Note: the PDK is modified. The flow below ran on ASAP7 with modified .lib files, in which the cells' delays, pin capacitances and power were randomly rescaled. The results are therefore not those of the original ASAP7. The other PDK files (.lef, .gds, wire RC) are unchanged.

==> config.mk <==
export PLATFORM = asap7
export DESIGN_NAME = apple_logic
export DESIGN_NICKNAME = d
export VERILOG_FILES = /design/src/rtl/snake_pkg.sv /design/src/rtl/apple_logic_lfsr16.sv /design/src/rtl/apple_logic.sv
export SDC_FILE = /design/constraint.sdc
export NUM_CORES = 1
export LEC_CHECK = 0
export ABC_AREA = 0
export BC_NLDM_LIB_FILES = /design/modified/asap7sc7p5t_AO_RVT_FF_nldm_211120.lib /design/modified/asap7sc7p5t_INVBUF_RVT_FF_nldm_220122.lib /design/modified/asap7sc7p5t_OA_RVT_FF_nldm_211120.lib /design/modified/asap7sc7p5t_SIMPLE_RVT_FF_nldm_211120.lib /design/modified/asap7sc7p5t_SEQ_RVT_FF_nldm_220123.lib
export BUFFER_PORTS_ARGS = -buffer_cell BUFx2_ASAP7_75t_R
export CORE_UTILIZATION = 51
export CORNER = BC
export DETAILED_ROUTE_END_ITERATION = 8
export PLACE_DENSITY = 0.8
export SYNTH_ARGS = -nofsm -noshare
export SYNTH_HDL_FRONTEND = slang
export SYNTH_HIERARCHICAL = 1
export SYNTH_MINIMUM_KEEP_SIZE = 0
export SYNTH_SLANG_ARGS = --single-unit
==> constraint.sdc <==
# times in ps, capacitances in fF
create_clock -name clk4 -period 782 [get_ports clk4]
set_input_delay 156.4 -clock clk4 [delete_from_list [all_inputs] [get_ports clk4]]
set_output_delay 156.4 -clock clk4 [all_outputs]
set_load 5 [all_outputs]
==> src/rtl/snake_pkg.sv <==
// Shared geometry for the snake game: grid cell size, grid and screen dimensions,
// and the pixel coordinate type used on every position port.
package snake_pkg;

  localparam int CELL     = 20;
  localparam int GRID_W   = 32;
  localparam int GRID_H   = 24;
  localparam int SCREEN_W = 640;
  localparam int SCREEN_H = 480;

  typedef logic [9:0] coord_t;

endpackage

==> src/rtl/apple_logic_lfsr16.sv <==
// 16-bit Fibonacci LFSR, x^16+x^14+x^13+x^11+1, shifting left one bit per enabled tick.
module lfsr16 #(
  parameter logic [15:0] SEED = 16'hACE1
) (
  input  logic        clk,
  input  logic        rst,
  input  logic        en,
  output logic [15:0] q
);

  logic fb;

  // Feedback from taps 16, 14, 13 and 11 (bit indices 15, 13, 12, 10).
  always_comb begin
    fb = q[15] ^ q[13] ^ q[12] ^ q[10];
  end

  // Synchronous reset to the seed; shift left with feedback into bit 0.
  always_ff @(posedge clk) begin
    // NOTE: state registers use <= so every flop samples pre-edge values regardless of block order.
    if (rst) begin
      q <= SEED;
    end else if (en) begin
      q <= {q[14:0], fb};
    end
  end

endmodule

==> src/rtl/apple_logic.sv <==
// Snake-game apple/score unit. Every game tick the snake head is compared with the
// displayed apple; a hit bumps the score, pulses eaten and publishes a new apple cell
// drawn from the LFSR. The renderer picks up the new apple when score[0] toggles.
module apple_logic
  import snake_pkg::*;
#(
  parameter logic [15:0] SEED   = 16'hACE1,
  parameter coord_t      INIT_X = 10'd320,
  parameter coord_t      INIT_Y = 10'd240
) (
  input  logic       clk4,
  input  logic       rst,
  input  coord_t     newposx,
  input  coord_t     newposy,
  input  coord_t     applex,
  input  coord_t     appley,
  output logic [7:0] score,
  output coord_t     newapplex,
  output coord_t     newappley,
  output logic       eaten
);

  logic [15:0] lfsr;
  logic        match;
  logic [4:0]  cx;
  logic [4:0]  cy_raw;
  logic [4:0]  cy;
  coord_t      cx_w;
  coord_t      cy_w;
  coord_t      px_raw;
  coord_t      px_bump;
  coord_t      px;
  coord_t      py;

  // Free-running random source; advances on every non-reset tick.
  lfsr16 #(.SEED(SEED)) u_lfsr (
    .clk (clk4),
    .rst (rst),
    .en  (1'b1),
    .q   (lfsr)
  );

  // Hit detection and mapping of the current LFSR value to an on-grid apple cell.
  always_comb begin
    // NOTE: every output of this block gets a value on every path, so no latches are inferred.
    match   = (newposx == applex) && (newposy == appley);
    cx      = lfsr[4:0];
    cy_raw  = lfsr[9:5];
    cy      = (cy_raw >= 5'(GRID_H)) ? (cy_raw - 5'(GRID_H)) : cy_raw;
    cx_w    = {5'd0, cx};
    cy_w    = {5'd0, cy};
    // Cell-to-pixel scaling by 20 as x*16 + x*4.
    px_raw  = (cx_w << 4) + (cx_w << 2);
    py      = (cy_w << 4) + (cy_w << 2);
    px_bump = px_raw + coord_t'(CELL);
    if (px_bump == coord_t'(SCREEN_W)) begin
      px_bump = '0;
    end
    // Never drop the new apple directly under the head; slide it one cell right.
    px = ((px_raw == newposx) && (py == newposy)) ? px_bump : px_raw;
  end

  // Score, apple position and eaten pulse; reset overrides a simultaneous hit.
  always_ff @(posedge clk4) begin
    if (rst) begin
      score     <= '0;
      newapplex <= INIT_X;
      newappley <= INIT_Y;
      eaten     <= 1'b0;
    end else if (match) begin
      score     <= score + 8'd1;
      newapplex <= px;
      newappley <= py;
      eaten     <= 1'b1;
    end else begin
      eaten     <= 1'b0;
    end
  end

endmodule

==> asap7_excerpts/config.mk <==
# Some lines of asap7/config.mk
# The design's config.mk overrides what is set with ?=.
export DONT_USE_CELLS          = *x1p*_ASAP7* *xp*_ASAP7*
export DONT_USE_CELLS          += SDF* ICG*
export PLACE_DENSITY ?= 0.60
export MIN_ROUTING_LAYER       ?= M2
export MIN_CLK_ROUTING_LAYER   ?= M4
export MAX_ROUTING_LAYER       ?= M7
==> asap7_excerpts/tech.lef <==
# Some lines of asap7/lef/asap7_tech_1x_201209.lef
LAYER M1
  TYPE ROUTING ;
  DIRECTION VERTICAL ;
  PITCH 0.036 ;
  WIDTH 0.018 ;
END M1
LAYER M2
  TYPE ROUTING ;
  DIRECTION HORIZONTAL ;
  WIDTH 0.018 ;
  PITCH 0.045 0.036 ;
END M2
LAYER M3
  TYPE ROUTING ;
  DIRECTION VERTICAL ;
  PITCH 0.036 ;
  WIDTH 0.018 ;
END M3
LAYER M4
  TYPE ROUTING ;
  DIRECTION HORIZONTAL ;
  PITCH 0.048 ;
  WIDTH 0.024 ;
END M4
LAYER M5
  TYPE ROUTING ;
  DIRECTION VERTICAL ;
  PITCH 0.048 ;
  WIDTH 0.024 ;
END M5
LAYER M6
  TYPE ROUTING ;
  DIRECTION HORIZONTAL ;
  PITCH 0.064 ;
  WIDTH 0.032 ;
END M6
LAYER M7
  TYPE ROUTING ;
  DIRECTION VERTICAL ;
  PITCH 0.064 ;
  WIDTH 0.032 ;
  TYPE ROUTING ;
  DIRECTION VERTICAL ;
END M7
# Some lines of asap7/lef/asap7sc7p5t_28_R_1x_220121a.lef
SITE asap7sc7p5t
  CLASS CORE ;
  SIZE 0.054 BY 0.270 ;
END asap7sc7p5t
==> asap7_excerpts/setRC.tcl <==
# Some lines of asap7/setRC.tcl
# Resistance in kohm and capacitance in fF, per um of wire. Final timing uses extracted values instead.
set_layer_rc -layer M2 -resistance 4.62311E-02 -capacitance 1.84542E-01
set_layer_rc -layer M3 -resistance 3.63251E-02 -capacitance 1.53955E-01
set_layer_rc -layer M4 -resistance 2.03083E-02 -capacitance 1.89434E-01
set_layer_rc -layer M5 -resistance 1.93005E-02 -capacitance 1.71593E-01
set_layer_rc -layer M6 -resistance 1.18619E-02 -capacitance 1.76146E-01
set_layer_rc -layer M7 -resistance 1.25311E-02 -capacitance 1.47030E-01
set_wire_rc -signal -resistance 3.23151E-02 -capacitance 1.73323E-01
set_wire_rc -clock -resistance 5.13971E-02 -capacitance 1.44549E-01
==> asap7_excerpts/modified/cells.lib <==
/* modified .lib: these are not the original PDK's values */
/* An excerpt, not the whole library; the values are the modified ones that the flow read. Cells:
   for some kinds of gate, the type with the most total area after synthesis of the first run. It
   also covers part of the worst setup path after layout of the first run. Some of that path's arcs
   have their delay table, with only the index points near the path's slews and loads. Of an arc's
   conditions, only those that set its delay on the path are kept. Further tables are examples, with
   their first few index points only. Units and nominal conditions, the same in each file, are given
   once. Other cells, attributes and tables are omitted. */
/* /design/modified/asap7sc7p5t_AO_RVT_FF_nldm_211120.lib (modified) */
library (asap7sc7p5t_AO_RVT_FF_nldm_211120) {
  delay_model : table_lookup;
  capacitive_load_unit (1,ff);
  leakage_power_unit : "1pW";
  time_unit : "1ps";
  voltage_unit : "1V";
  nom_voltage : 0.77;
  lu_table_template (delay_template_7x7_x1) {
    variable_1 : input_net_transition;
    variable_2 : total_output_net_capacitance;
  }
  cell (AO21x1_ASAP7_75t_R) {
    area : 0.08748;
    leakage_power () {
      value : 48.3889;
    }
    pin (Y) {
      direction : output;
      function : "(A1 * A2) + (B)";
      timing () {
        related_pin : "A1";
        timing_sense : positive_unate;
        timing_type : combinational;
        cell_rise (delay_template_7x7_x1) {
          index_1 ("5, 10");
          index_2 ("0.72, 1.44");
          values ( \
            "18.8274, 22.3007", \
            "20.168, 23.6469" \
          );
        }
      }
    }
    pin (A1) {
      direction : input;
      capacitance : 0.576607;
    }
    pin (A2) {
      direction : input;
      capacitance : 0.589781;
    }
    pin (B) {
      direction : input;
      capacitance : 0.590051;
    }
  }
}
/* /design/modified/asap7sc7p5t_INVBUF_RVT_FF_nldm_220122.lib (modified) */
library (asap7sc7p5t_INVBUF_RVT_FF_nldm_211120) {
  lu_table_template (delay_template_7x7_x1) {
    variable_1 : input_net_transition;
    variable_2 : total_output_net_capacitance;
  }
  power_lut_template (power_template_7x7_x1) {
    variable_1 : input_transition_time;
    variable_2 : total_output_net_capacitance;
  }
  cell (BUFx2_ASAP7_75t_R) {
    area : 0.0729;
    leakage_power () {
      value : 46.0987;
    }
    pin (Y) {
      direction : output;
      function : "A";
      timing () {
        related_pin : "A";
        timing_sense : positive_unate;
        timing_type : combinational;
        cell_rise (delay_template_7x7_x1) {
          index_1 ("5, 10, 20");
          index_2 ("1.44, 2.88, 5.76");
          values ( \
            "13.0897, 15.4487, 19.6318", \
            "14.6625, 17.0155, 21.2012", \
            "17.4499, 19.7882, 23.9633" \
          );
        }
      }
    }
    pin (A) {
      direction : input;
      capacitance : 0.507797;
    }
  }
  cell (INVx1_ASAP7_75t_R) {
    area : 0.04374;
    leakage_power () {
      value : 18.5912;
    }
    pin (Y) {
      direction : output;
      function : "!A";
      timing () {
        related_pin : "A";
        timing_sense : negative_unate;
        timing_type : combinational;
        cell_fall (delay_template_7x7_x1) {
          index_1 ("20, 40, 80");
          index_2 ("0.72, 1.44, 2.88, 5.76, 11.52, 23.04");
          values ( \
            "9.52499, 13.0051, 18.3794, 27.199, 44.0773, 78.1258", \
            "11.9693, 16.6614, 23.9287, 34.8799, 52.3608, 86.3639", \
            "14.8558, 21.152, 30.7469, 45.6024, 67.8848, 102.549" \
          );
        }
      }
      internal_power () {
        related_pin : "A";
        rise_power (power_template_7x7_x1) {
          index_1 ("5, 10");
          index_2 ("0.72, 1.44, 2.88");
          values ( \
            "0.0827404, 0.085215, 0.0872454", \
            "0.0796648, 0.0811541, 0.0826614" \
          );
        }
      }
    }
    pin (A) {
      direction : input;
      capacitance : 0.711065;
    }
  }
}
/* /design/modified/asap7sc7p5t_OA_RVT_FF_nldm_211120.lib (modified) */
library (asap7sc7p5t_OA_RVT_FF_nldm_211120) {
  lu_table_template (delay_template_7x7_x1) {
    variable_1 : input_net_transition;
    variable_2 : total_output_net_capacitance;
  }
  cell (OA211x2_ASAP7_75t_R) {
    area : 0.11664;
    leakage_power () {
      value : 63.7246;
    }
    pin (Y) {
      direction : output;
      function : "(A1 * B * C) + (A2 * B * C)";
    }
    pin (A1) {
      direction : input;
      capacitance : 0.449168;
    }
    pin (A2) {
      direction : input;
      capacitance : 0.473448;
    }
    pin (B) {
      direction : input;
      capacitance : 0.362724;
    }
    pin (C) {
      direction : input;
      capacitance : 0.371227;
    }
  }
  cell (OA21x2_ASAP7_75t_R) {
    area : 0.10206;
    pin (Y) {
      direction : output;
      function : "(A1 * B) + (A2 * B)";
      timing () {
        related_pin : "A2";
        timing_sense : positive_unate;
        timing_type : combinational;
        cell_rise (delay_template_7x7_x1) {
          index_1 ("5, 10");
          index_2 ("1.44, 2.88, 5.76");
          values ( \
            "21.3, 24.8552, 30.9746", \
            "23.2296, 26.7842, 32.8968" \
          );
        }
      }
    }
    pin (A1) {
      direction : input;
      capacitance : 0.513236;
    }
    pin (A2) {
      direction : input;
      capacitance : 0.538247;
    }
    pin (B) {
      direction : input;
      capacitance : 0.528146;
    }
  }
}
/* /design/modified/asap7sc7p5t_SIMPLE_RVT_FF_nldm_211120.lib (modified) */
library (asap7sc7p5t_SIMPLE_RVT_FF_nldm_250407) {
  lu_table_template (delay_template_7x7) {
    variable_1 : input_net_transition;
    variable_2 : total_output_net_capacitance;
  }
  power_lut_template (power_template_7x7) {
    variable_1 : input_transition_time;
    variable_2 : total_output_net_capacitance;
  }
  cell (AND2x4_ASAP7_75t_R) {
    area : 0.1458;
    cell_leakage_power : 122.465;
    leakage_power () {
      value : 122.465;
    }
    pin (Y) {
      direction : output;
      function : "(A * B)";
    }
    pin (A) {
      direction : input;
      capacitance : 0.959047;
    }
    pin (B) {
      direction : input;
      capacitance : 0.924205;
    }
  }
  cell (AND5x1_ASAP7_75t_R) {
    area : 0.11664;
    pin (Y) {
      direction : output;
      function : "(A * B * C * D * E)";
      timing () {
        related_pin : "B";
        timing_sense : positive_unate;
        timing_type : combinational;
        cell_rise (delay_template_7x7) {
          index_1 ("5, 10, 20");
          index_2 ("5.76, 11.52, 23.04");
          values ( \
            "42.122, 58.6976, 90.384", \
            "43.1386, 59.6964, 91.3754", \
            "45.2108, 61.7826, 93.4889" \
          );
        }
      }
    }
    pin (A) {
      direction : input;
      capacitance : 0.480914;
    }
    pin (B) {
      direction : input;
      capacitance : 0.442883;
    }
    pin (C) {
      direction : input;
      capacitance : 0.441682;
    }
    pin (D) {
      direction : input;
      capacitance : 0.441408;
    }
    pin (E) {
      direction : input;
      capacitance : 0.476344;
    }
  }
  cell (FAx1_ASAP7_75t_R) {
    area : 0.20412;
    cell_leakage_power : 84.3494;
    leakage_power () {
      value : 84.3494;
    }
    pin (CON) {
      direction : output;
      function : "(!A * !B) + (!A * !CI) + (!B * !CI)";
    }
    pin (SN) {
      direction : output;
      function : "(A * B * !CI) + (A * !B * CI) + (!A * B * CI) + (!A * !B * !CI)";
      timing () {
        related_pin : "CI";
        timing_sense : positive_unate;
        timing_type : combinational;
        when : "(!A * B)";
        cell_fall (delay_template_7x7) {
          index_1 ("20, 40");
          index_2 ("2.88, 5.76");
          values ( \
            "80.5622, 130.392", \
            "89.1568, 139.207" \
          );
        }
      }
    }
    pin (A) {
      direction : input;
      capacitance : 1.53246;
    }
    pin (B) {
      direction : input;
      capacitance : 1.68148;
    }
    pin (CI) {
      direction : input;
      capacitance : 1.23847;
    }
  }
  cell (NAND2x1_ASAP7_75t_R) {
    area : 0.08748;
    cell_leakage_power : 33.5905;
    leakage_power () {
      value : 33.5905;
    }
    pin (Y) {
      direction : output;
      function : "(!A) + (!B)";
      timing () {
        related_pin : "A";
        timing_sense : negative_unate;
        timing_type : combinational;
        cell_rise (delay_template_7x7) {
          index_1 ("5, 10, 20");
          index_2 ("0.72, 1.44, 2.88");
          values ( \
            "10.9345, 13.7577, 19.2455", \
            "13.2455, 16.0856, 21.6108", \
            "17.335, 20.7142, 26.4572" \
          );
        }
      }
    }
    pin (A) {
      direction : input;
      capacitance : 0.917133;
    }
    pin (B) {
      direction : input;
      capacitance : 0.918467;
    }
  }
  cell (NOR2x1_ASAP7_75t_R) {
    area : 0.08748;
    cell_leakage_power : 21.1015;
    leakage_power () {
      value : 21.1015;
    }
    pin (Y) {
      direction : output;
      function : "(!A * !B)";
      timing () {
        related_pin : "A";
        timing_sense : negative_unate;
        timing_type : combinational;
        cell_rise (delay_template_7x7) {
          index_1 ("5, 10, 20");
          index_2 ("0.72, 1.44, 2.88");
          values ( \
            "6.52121, 8.33682, 11.8879", \
            "7.69256, 9.56612, 13.135", \
            "9.20163, 11.4354, 15.401" \
          );
        }
      }
    }
    pin (A) {
      direction : input;
      capacitance : 1.18749;
    }
    pin (B) {
      direction : input;
      capacitance : 1.20357;
    }
  }
  cell (OR3x1_ASAP7_75t_R) {
    area : 0.08748;
    cell_leakage_power : 57.5173;
    leakage_power () {
      value : 57.5173;
    }
    pin (Y) {
      direction : output;
      function : "(A) + (B) + (C)";
      timing () {
        related_pin : "A";
        timing_sense : positive_unate;
        timing_type : combinational;
        cell_rise (delay_template_7x7) {
          index_1 ("5, 10");
          index_2 ("0.72, 1.44");
          values ( \
            "11.5832, 13.9967", \
            "13.215, 15.6315" \
          );
        }
      }
    }
    pin (A) {
      direction : input;
      capacitance : 0.673306;
    }
    pin (B) {
      direction : input;
      capacitance : 0.631583;
    }
    pin (C) {
      direction : input;
      capacitance : 0.665656;
    }
  }
  cell (TIEHIx1_ASAP7_75t_R) {
    area : 0.04374;
    cell_leakage_power : 0.536205;
    leakage_power () {
      value : 0.536205;
    }
    pin (H) {
      direction : output;
      function : "1";
    }
  }
  cell (XOR2x2_ASAP7_75t_R) {
    area : 0.16038;
    cell_leakage_power : 66.2424;
    leakage_power () {
      value : 66.2424;
    }
    pin (Y) {
      direction : output;
      function : "(A * !B) + (!A * B)";
      timing () {
        related_pin : "B";
        timing_sense : non_unate;
        timing_type : combinational;
        cell_rise (delay_template_7x7) {
          index_1 ("40, 80, 160");
          index_2 ("1.44, 2.88");
          values ( \
            "38.0261, 41.0556", \
            "45.515, 48.5487", \
            "56.588, 59.6275" \
          );
        }
      }
      internal_power () {
        related_pin : "B";
        rise_power (power_template_7x7) {
          index_1 ("5, 10");
          index_2 ("1.44, 2.88");
          values ( \
            "1.15518, 1.16724", \
            "1.14424, 1.15874" \
          );
        }
      }
    }
    pin (A) {
      direction : input;
      capacitance : 0.726953;
    }
    pin (B) {
      direction : input;
      capacitance : 0.78967;
    }
  }
}
/* /design/modified/asap7sc7p5t_SEQ_RVT_FF_nldm_220123.lib (modified) */
library (asap7sc7p5t_SEQ_RVT_FF_nldm_220123) {
  lu_table_template (delay_template_7x7) {
    variable_1 : input_net_transition;
    variable_2 : total_output_net_capacitance;
  }
  power_lut_template (passive_power_template_7x1) {
    variable_1 : input_transition_time;
  }
  cell (DFFHQNx1_ASAP7_75t_R) {
    area : 0.2916;
    leakage_power () {
      value : 116.037;
    }
    pin (QN) {
      direction : output;
      function : "IQN";
      timing () {
        related_pin : "CLK";
        timing_sense : non_unate;
        timing_type : rising_edge;
        cell_rise (delay_template_7x7) {
          index_1 ("10, 20, 40");
          index_2 ("1.44, 2.88, 5.76");
          values ( \
            "59.4737, 67.8712, 81.9423", \
            "63.4865, 71.8729, 85.9148", \
            "69.2028, 77.5863, 91.6265" \
          );
        }
      }
    }
    pin (CLK) {
      direction : input;
      capacitance : 0.370627;
      internal_power () {
        when : "(!D * !QN)";
        fall_power (passive_power_template_7x1) {
          index_1 ("5, 10");
          values ( \
            "0.686142, 0.680603" \
          );
        }
      }
    }
    pin (D) {
      direction : input;
      capacitance : 0.441158;
    }
    ff (IQN,IQNN) {
      clocked_on : "CLK";
      next_state : "!D";
    }
  }
}
Results with the modified .lib:
# Use of the excerpt's cells after synthesis of the first run
synth_cells_by_type:
  columns: ["cell_type", "n", "total_area_um2"]
  rows:
  - ["DFFHQNx1", 40, 11.664]
  - ["XOR2x2", 28, 4.491]
  - ["INVx1", 59, 2.581]
  - ["NAND2x1", 28, 2.449]
  - ["OA211x2", 13, 1.516]
  - ["AO21x1", 17, 1.487]
  - ["BUFx2", 20, 1.458]
  - ["OR3x1", 14, 1.225]
  - ["AND2x4", 7, 1.021]
  - ["FAx1", 3, 0.612]
  - ["OA21x2", 5, 0.510]
  - ["AND5x1", 3, 0.350]
  - ["NOR2x1", 4, 0.350]
  - ["TIEHIx1", 1, 0.044]
  - ["other types (22)", 92, 10.877]
  - ["total", 334, 40.634]

# Cell delays on the worst setup path of the routed design of the first run
# Extracted parasitics: loads include the wires, and delays are computed at the effective capacitance, not at the whole load.
layout_path_start:
  path_kind: "register to register"
  launch_clock_arrival_ps: 35.7
layout_path_arcs:
  columns: ["cell_type", "arc", "edge_in_out", "wire_delay_in_ps", "input_slew_ps", "fanout", "load_fF", "cell_delay_ps"]
  rows:
  - ["DFFHQNx1", "CLK to QN", "rise to rise", 0.0, 20.7, 2, 1.75, 65.4]
  - ["INVx1", "A to Y", "rise to fall", 0.1, 29.6, 10, 7.83, 36.5]
  - ["AND2x2", "A to Y", "fall to fall", 0.6, 57.5, 1, 1.28, 29.2]
  - ["FAx1", "CI to CON", "fall to rise", 0.1, 8.8, 1, 0.74, 20.4]
  - ["INVx1", "A to Y", "rise to fall", 0.0, 44.5, 1, 1.29, 16.1]
  - ["FAx1", "CI to SN", "fall to fall", 0.1, 20.4, 5, 4.52, 108.1]
  - ["XOR2x2", "A to Y", "fall to rise", 0.4, 128.2, 1, 0.74, 47.3]
  - ["AND2x2", "A to Y", "rise to rise", 0.1, 10.4, 1, 0.74, 15.1]
  - ["AND5x1", "B to Y", "rise to rise", 0.1, 6.5, 1, 0.85, 28.3]
  - ["AND4x1", "D to Y", "rise to rise", 0.1, 13.3, 1, 0.89, 24.1]
  - ["AND5x2", "E to Y", "rise to rise", 0.0, 12.0, 15, 13.53, 49.1]
  - ["XOR2x2", "B to Y", "rise to rise", 3.1, 53.3, 1, 0.67, 38.9]
  - ["OA21x2", "A2 to Y", "rise to rise", 0.1, 8.8, 1, 0.48, 20.4]
layout_path_end:
  arrival_ps: 539.4
  required_ps: 807.1
  path_slack_ps: 267.7

Results with the modified .lib:
==> impl_metrics.toml, run 1 <==
[sta]
rsz0062_at_grt = "false"
slew_violations = 0
finalSetupViolCount = 0
fmax_ghz = 1.94
slew_headroom_pct = 59.2
period_share_pct = 65.8
skew_ps = 2.68
hold_viol_final = 0
tightestPinTransition_ps = 131
final.setup.tns_ps = 0
period_needed_ps = 514

[die]
die-height_microns = 10.9
dieArea_sq_um = 119
rows = 32
die_width_microns = 10.9
initial_core_util_pct = 52.9
io_pins = 71
core_sq_um = 76.5

[clock_tree]
cts_tree = "done"
insertion_delay_ps = 37
clkSinkCount = 40
cts_resized = 0
cts_buffer_depth = 2
cts_buffers = 5
cts_hold_repair.buffers = 0
path_clk_slew_ps = 22
root_buffer = "BUFx2"
h-tree-depth = 2
cts_post_setup_buffers_inserted = 0

[power]
p_leak_nw = 18.5
ir_worst_vdd_mv = 0.902
cellPowerDensity_nw_per_um2 = 3310

[synthesis]
synthesis.area_sq_um = 40.5
syn_inst = 330
syn_area_per_cell_sq_um = 0.123
yosys_warnings = 33

[global_route]
overflow = 0
grt_pass1_vias = 2614
grt_pass1_wl_microns = 1150
grt_max_degree = 34
grt_usage_pct = 7.21

[drt]
wl_microns = 688
wl_per_cell_microns = 1.56
drt_iter0_markers = 121
vias = 2679
remaining_drc_errors = 0
postRouteAntennaNets = 0
via_per_inst = 6.09
dr.pass1.iters = 2

[worst_hold_path]
hold_path.class = "flop to flop"

[final_layout]
antennaDiodeCount = 0
drive_gt1_share_pct = 44.1
instances_no_fill = 440
nets = 420
fillers = 436
synthToLayoutAreaGrowth_pct = 11.9

[setup_path]
critPathKind = "flop to flop"
worstRegToRegCells = 12
reg2reg_to = "newapplex[2]"
worstPathRequired_ps = 807
startpoint = "u_lfsr/q[0]"
r2r_slack_ps = 268
reg2reg_from = "u_lfsr/q[0]"
cp-endpoint = "newapplex[2]"
crit_arrival_ps = 539
crit_path_start_kind = "flop"
crit_path_max_fanout = 15
cp-end-kind = "flop"

[outcome]
outcome = "complete, no violations"

[run]
cap_violations = 0

[placement]
gp_congestion = 0.578
place_inst = 432
dp_hpwl_microns = 564
port_buffers = 65
worst min-delay path by stage:
stage	from	to	slack (ps)	cells past startpoint
2_1_floorplan	newapplex[9]	newapplex[9]	60	2
6_report	newapplex[9]	newapplex[9]	65	2
5_1_grt	newapplex[9]	newapplex[9]	68	2
3_3_place_gp	newapplex[9]	newapplex[9]	63	2
3_5_place_dp	newapplex[9]	newapplex[9]	64	2
4_1_cts	newapplex[9]	newapplex[9]	65	2
layer usage:
layer / routed length, microns / vias to the layer above / global-route usage [%]
M7: 0 / - / 0
M6: 0 / 0 / 0
M5: 69 / 0 / 4.51
M4: 39 / 57 / 1.91
M3: 310 / 133 / 13.2
M2: 269 / 1373 / 15.8
M1: - / 1116 / -
sequential cells by signal, indices dropped and copies added (netlist names):
register / flops
newappley: 7
newapplex: 8
u_lfsr/q: 16
eaten: 1
score: 8
through the flow:
step	worst slack (ps)	power (mW)	cell area, sq um	hold slack [ps]	util, %
4_1_cts	271	0.150	45.3	64.9	59.2
3_3_place_gp	277	0.120	44.6	62.6	58.3
2_1_floorplan	299	0.116	40.6	60.2	-
5_1_grt	253	0.155	45.3	68.0	59.2
3_5_place_dp	268	0.121	44.6	63.6	58.3
6_report	268	0.150	45.3	64.7	59.2
worst max-delay path, stage by stage (launching register included):
cell and delay, ps:
DFFHQNx1 65, INVx1 37, AND2x2 29, FAx1 20, INVx1 16, FAx1 108
XOR2x2 47, AND2x2 15, AND5x1 28, AND4x1 24, AND5x2 49, XOR2x2 39
OA21x2 20
area by class of cell:
| type | instances | area, sq um | area share [%] |
|---|---|---|---|
| tap | 64 | 1.87 | 4.12 |
| clock inverter | 1 | 0.0437 | 0.0966 |
| tie | 6 | 0.262 | 0.580 |
| clock buffer | 7 | 0.656 | 1.45 |
| timing repair buffer | 65 | 4.74 | 10.5 |
| sequential | 40 | 11.7 | 25.8 |
| multi-input combinational | 202 | 23.6 | 52.2 |
| inverter | 55 | 2.41 | 5.31 |
power by group:
part           leakage [nW]  switching (mW)  internal (mW)
Sequential             4.66         0.00161         0.0742
Combinational          13.6          0.0204         0.0221
Clock                 0.263          0.0200         0.0115
placed cells by master (no fill, tap or decap), types with 11 or more instances in the layout:
master / instances
XOR2x2: 28
XNOR2x2: 19
OA211x2: 13
INVx1: 56
DFFHQNx1: 40
OR3x1: 14
NAND2x1: 28
BUFx2: 70
AO21x1: 17
AND3x1: 11
Power figures use the tool's default switching activity.
==> run 2: changes to the inputs <==
--- a/config.mk
+++ b/config.mk
@@ -8,10 +8,10 @@
 export ABC_AREA = 0
 export BC_NLDM_LIB_FILES = /design/modified/asap7sc7p5t_AO_RVT_FF_nldm_211120.lib /design/modified/asap7sc7p5t_INVBUF_RVT_FF_nldm_220122.lib /design/modified/asap7sc7p5t_OA_RVT_FF_nldm_211120.lib /design/modified/asap7sc7p5t_SIMPLE_RVT_FF_nldm_211120.lib /design/modified/asap7sc7p5t_SEQ_RVT_FF_nldm_220123.lib
 export BUFFER_PORTS_ARGS = -buffer_cell BUFx2_ASAP7_75t_R
-export CORE_UTILIZATION = 51
+export CORE_UTILIZATION = 50
 export CORNER = BC
 export DETAILED_ROUTE_END_ITERATION = 8
-export PLACE_DENSITY = 0.8
+export PLACE_DENSITY = 0.81
 export SYNTH_ARGS = -nofsm -noshare
 export SYNTH_HDL_FRONTEND = slang
 export SYNTH_HIERARCHICAL = 1
==> constraint.sdc (replaced) <==
# times in ps, capacitances in fF
create_clock -name clk4 -period 430 [get_ports clk4]
set_input_delay 86 -clock clk4 [delete_from_list [all_inputs] [get_ports clk4]]
set_output_delay 86 -clock clk4 [all_outputs]
set_load 5 [all_outputs]
Results with the modified .lib:
==> impl_metrics.toml, run 2 (synthesized netlist as in run 1, its figures left out) <==
[final_layout]
drive_gt1_share_pct = 45.6
fillers = 429
final_cell_mix = "BUFx2 (70), INVx1 (55), DFFHQNx1 (40)"
antennaDiodeCount = 0
layout_commonest_cell = "BUFx2"
seq_area_sq_um = 11.7
nets = 428
regMostFlops = "u_lfsr/q"
synthToLayoutAreaGrowth_pct = 13.8
largest_reg_flops = 16
instances_no_fill = 450
postLayoutCoreUtil_pct = 57.6
multi_input_area_sq_um = 23.7
top_regs = "u_lfsr/q x16, newapplex x8, score x8"

[setup_path]
crit_path_start_kind = "flop"
slowest_delay_ps = 67
crit_buf_inv = 2
r2r_slack_ps = 18
crit_arrival_ps = 441
cp-end-kind = "flop"
startpoint = "u_lfsr/q[2]"
crit_chain = "INVx1 > AND2x4 > FAx1 > INVx1 > FAx1 > XOR2x2 > AND2x2 > AND5x1 > AND4x1 > AND5x2 > XOR2x2 > OA21x2"
critPathKind = "flop to flop"
reg2reg_from = "u_lfsr/q[2]"
reg2reg_to = "newapplex[2]"
slowest_stage = "DFFHQNx1"
crit_path_max_fanout = 15
worstRegToRegCells = 12
cp_top_family = "simple AND/OR/NAND/NOR gates"
worstPathRequired_ps = 459

[die]
io_pins = 71
die_width_microns = 11.0
rows = 33
die-height_microns = 11.0
dieArea_sq_um = 121
core_sq_um = 79.9
initial_core_util_pct = 50.7

[worst_hold_path]
hold_path.class = "flop to flop"
min_from = "newapplex[9]"
hold_end = "newapplex[9]"
worstHoldPathCells = 2

[clock_tree]
cts_buffer_depth = 2
cts_hold_repair.buffers = 0
root_buffer = "BUFx2"
cts_post_setup_buffers_inserted = 0
insertion_delay_ps = 38
path_clk_slew_ps = 24
clkSinkCount = 40
cts_resized = 0
cts_buffers = 5
h-tree-depth = 2
cts_tree = "done"

[drt]
vias = 2735
drt_iter0_markers = 47
wl_m2_microns = 252
highest_layer = "M5"
postRouteAntennaNets = 0
remaining_drc_errors = 0
dr.pass1.iters = 3
dr_wl_m3_microns = 341
via_per_inst = 6.08
wl_per_cell_microns = 1.54
wl_microns = 694
wl_m4_microns = 42

[power]
p_int_uw = 189
pwr-share-clk_pct = 19.8
p_comb_share_pct = 29.4
cellPowerDensity_nw_per_um2 = 5890
pwr-share-seq_pct = 50.8
netSwitchingFraction_pct = 30.3
power.switching_uw = 82.3
p_leak_nw = 19.0
ir_worst_vdd_mv = 1.83

[sta]
finalSetupViolCount = 0
fmax_ghz = 2.43
period_needed_ps = 412
skew_ps = 2.94
rsz0062_at_grt = "false"
tightestPinTransition_ps = 109
hold_viol_final = 0
slew_violations = 0
period_share_pct = 95.8
slew_headroom_pct = 66.0

[global_route]
grt_max_degree = 27
grt_pass1_wl_microns = 1140
grt_usage_pct = 7.11
overflow = 0
grt_pass1_vias = 2733

[placement]
gp_congestion = 0.606
dp_hpwl_microns = 564
port_buffers = 65
place_inst = 442

[outcome]
outcome = "complete, no violations"

[run]
cap_violations = 0
[run 2: worst max-delay path by stage]
stage | endpoint | slack [ps] | cells past startpoint
4_1_cts | newapplex[2] | 20 | 12
3_3_place_gp | newapplex[2] | 22 | 12
3_5_place_dp | newapplex[2] | 15 | 12
5_1_grt | newapplex[4] | 4 | 12
6_report | newapplex[2] | 18 | 12
2_1_floorplan | newapplex[2] | -41 | 14
[run 2: metal layers]
layer  vias up  global-route usage, %
M7           -                      0
M5           0                   3.74
M6           0                      0
M4          62                   2.18
M2        1409                   14.6
M3         132                   14.3
M1        1132                      -
[run 2: power by group through the flow]
stage	registers (mW)	clock network (mW)	logic, mW
3_5_place_dp	0.143	0	0.0790
5_1_grt	0.138	0.0583	0.0834
6_report	0.138	0.0539	0.0797
4_1_cts	0.138	0.0552	0.0793
3_3_place_gp	0.143	0	0.0782
2_1_floorplan	0.143	0	0.0685
[run 2: tightest hold or removal path: stages (launching register included)]
cell and delay, ps:
DFFHQNx1 61, OR3x1 17, OAI21x1 7
[run 2: cell type report]
class	count	share of cell area (%)
clock inverters	3	0.475
tie cells	6	0.570
inverters	55	5.22
flip-flops and latches	40	25.3
multi-input cells	202	51.5
well taps	66	4.18
repair buffers	73	11.9
clock buffers	5	0.792
[run 2: per-stage QoR]
step                area, sq um  TNS [ps]  worst slack, ps  hold slack, ps  total power, mW
CTS                        46.0         0             19.8            64.7            0.272
finish                     46.0         0             18.0            64.8            0.271
floorplan                  40.8      -255            -41.2            60.2            0.211
global route               46.0         0             4.48            68.4            0.280
detailed placement         45.5         0             14.9            63.1            0.222
global placement           45.5         0             22.2            63.8            0.221
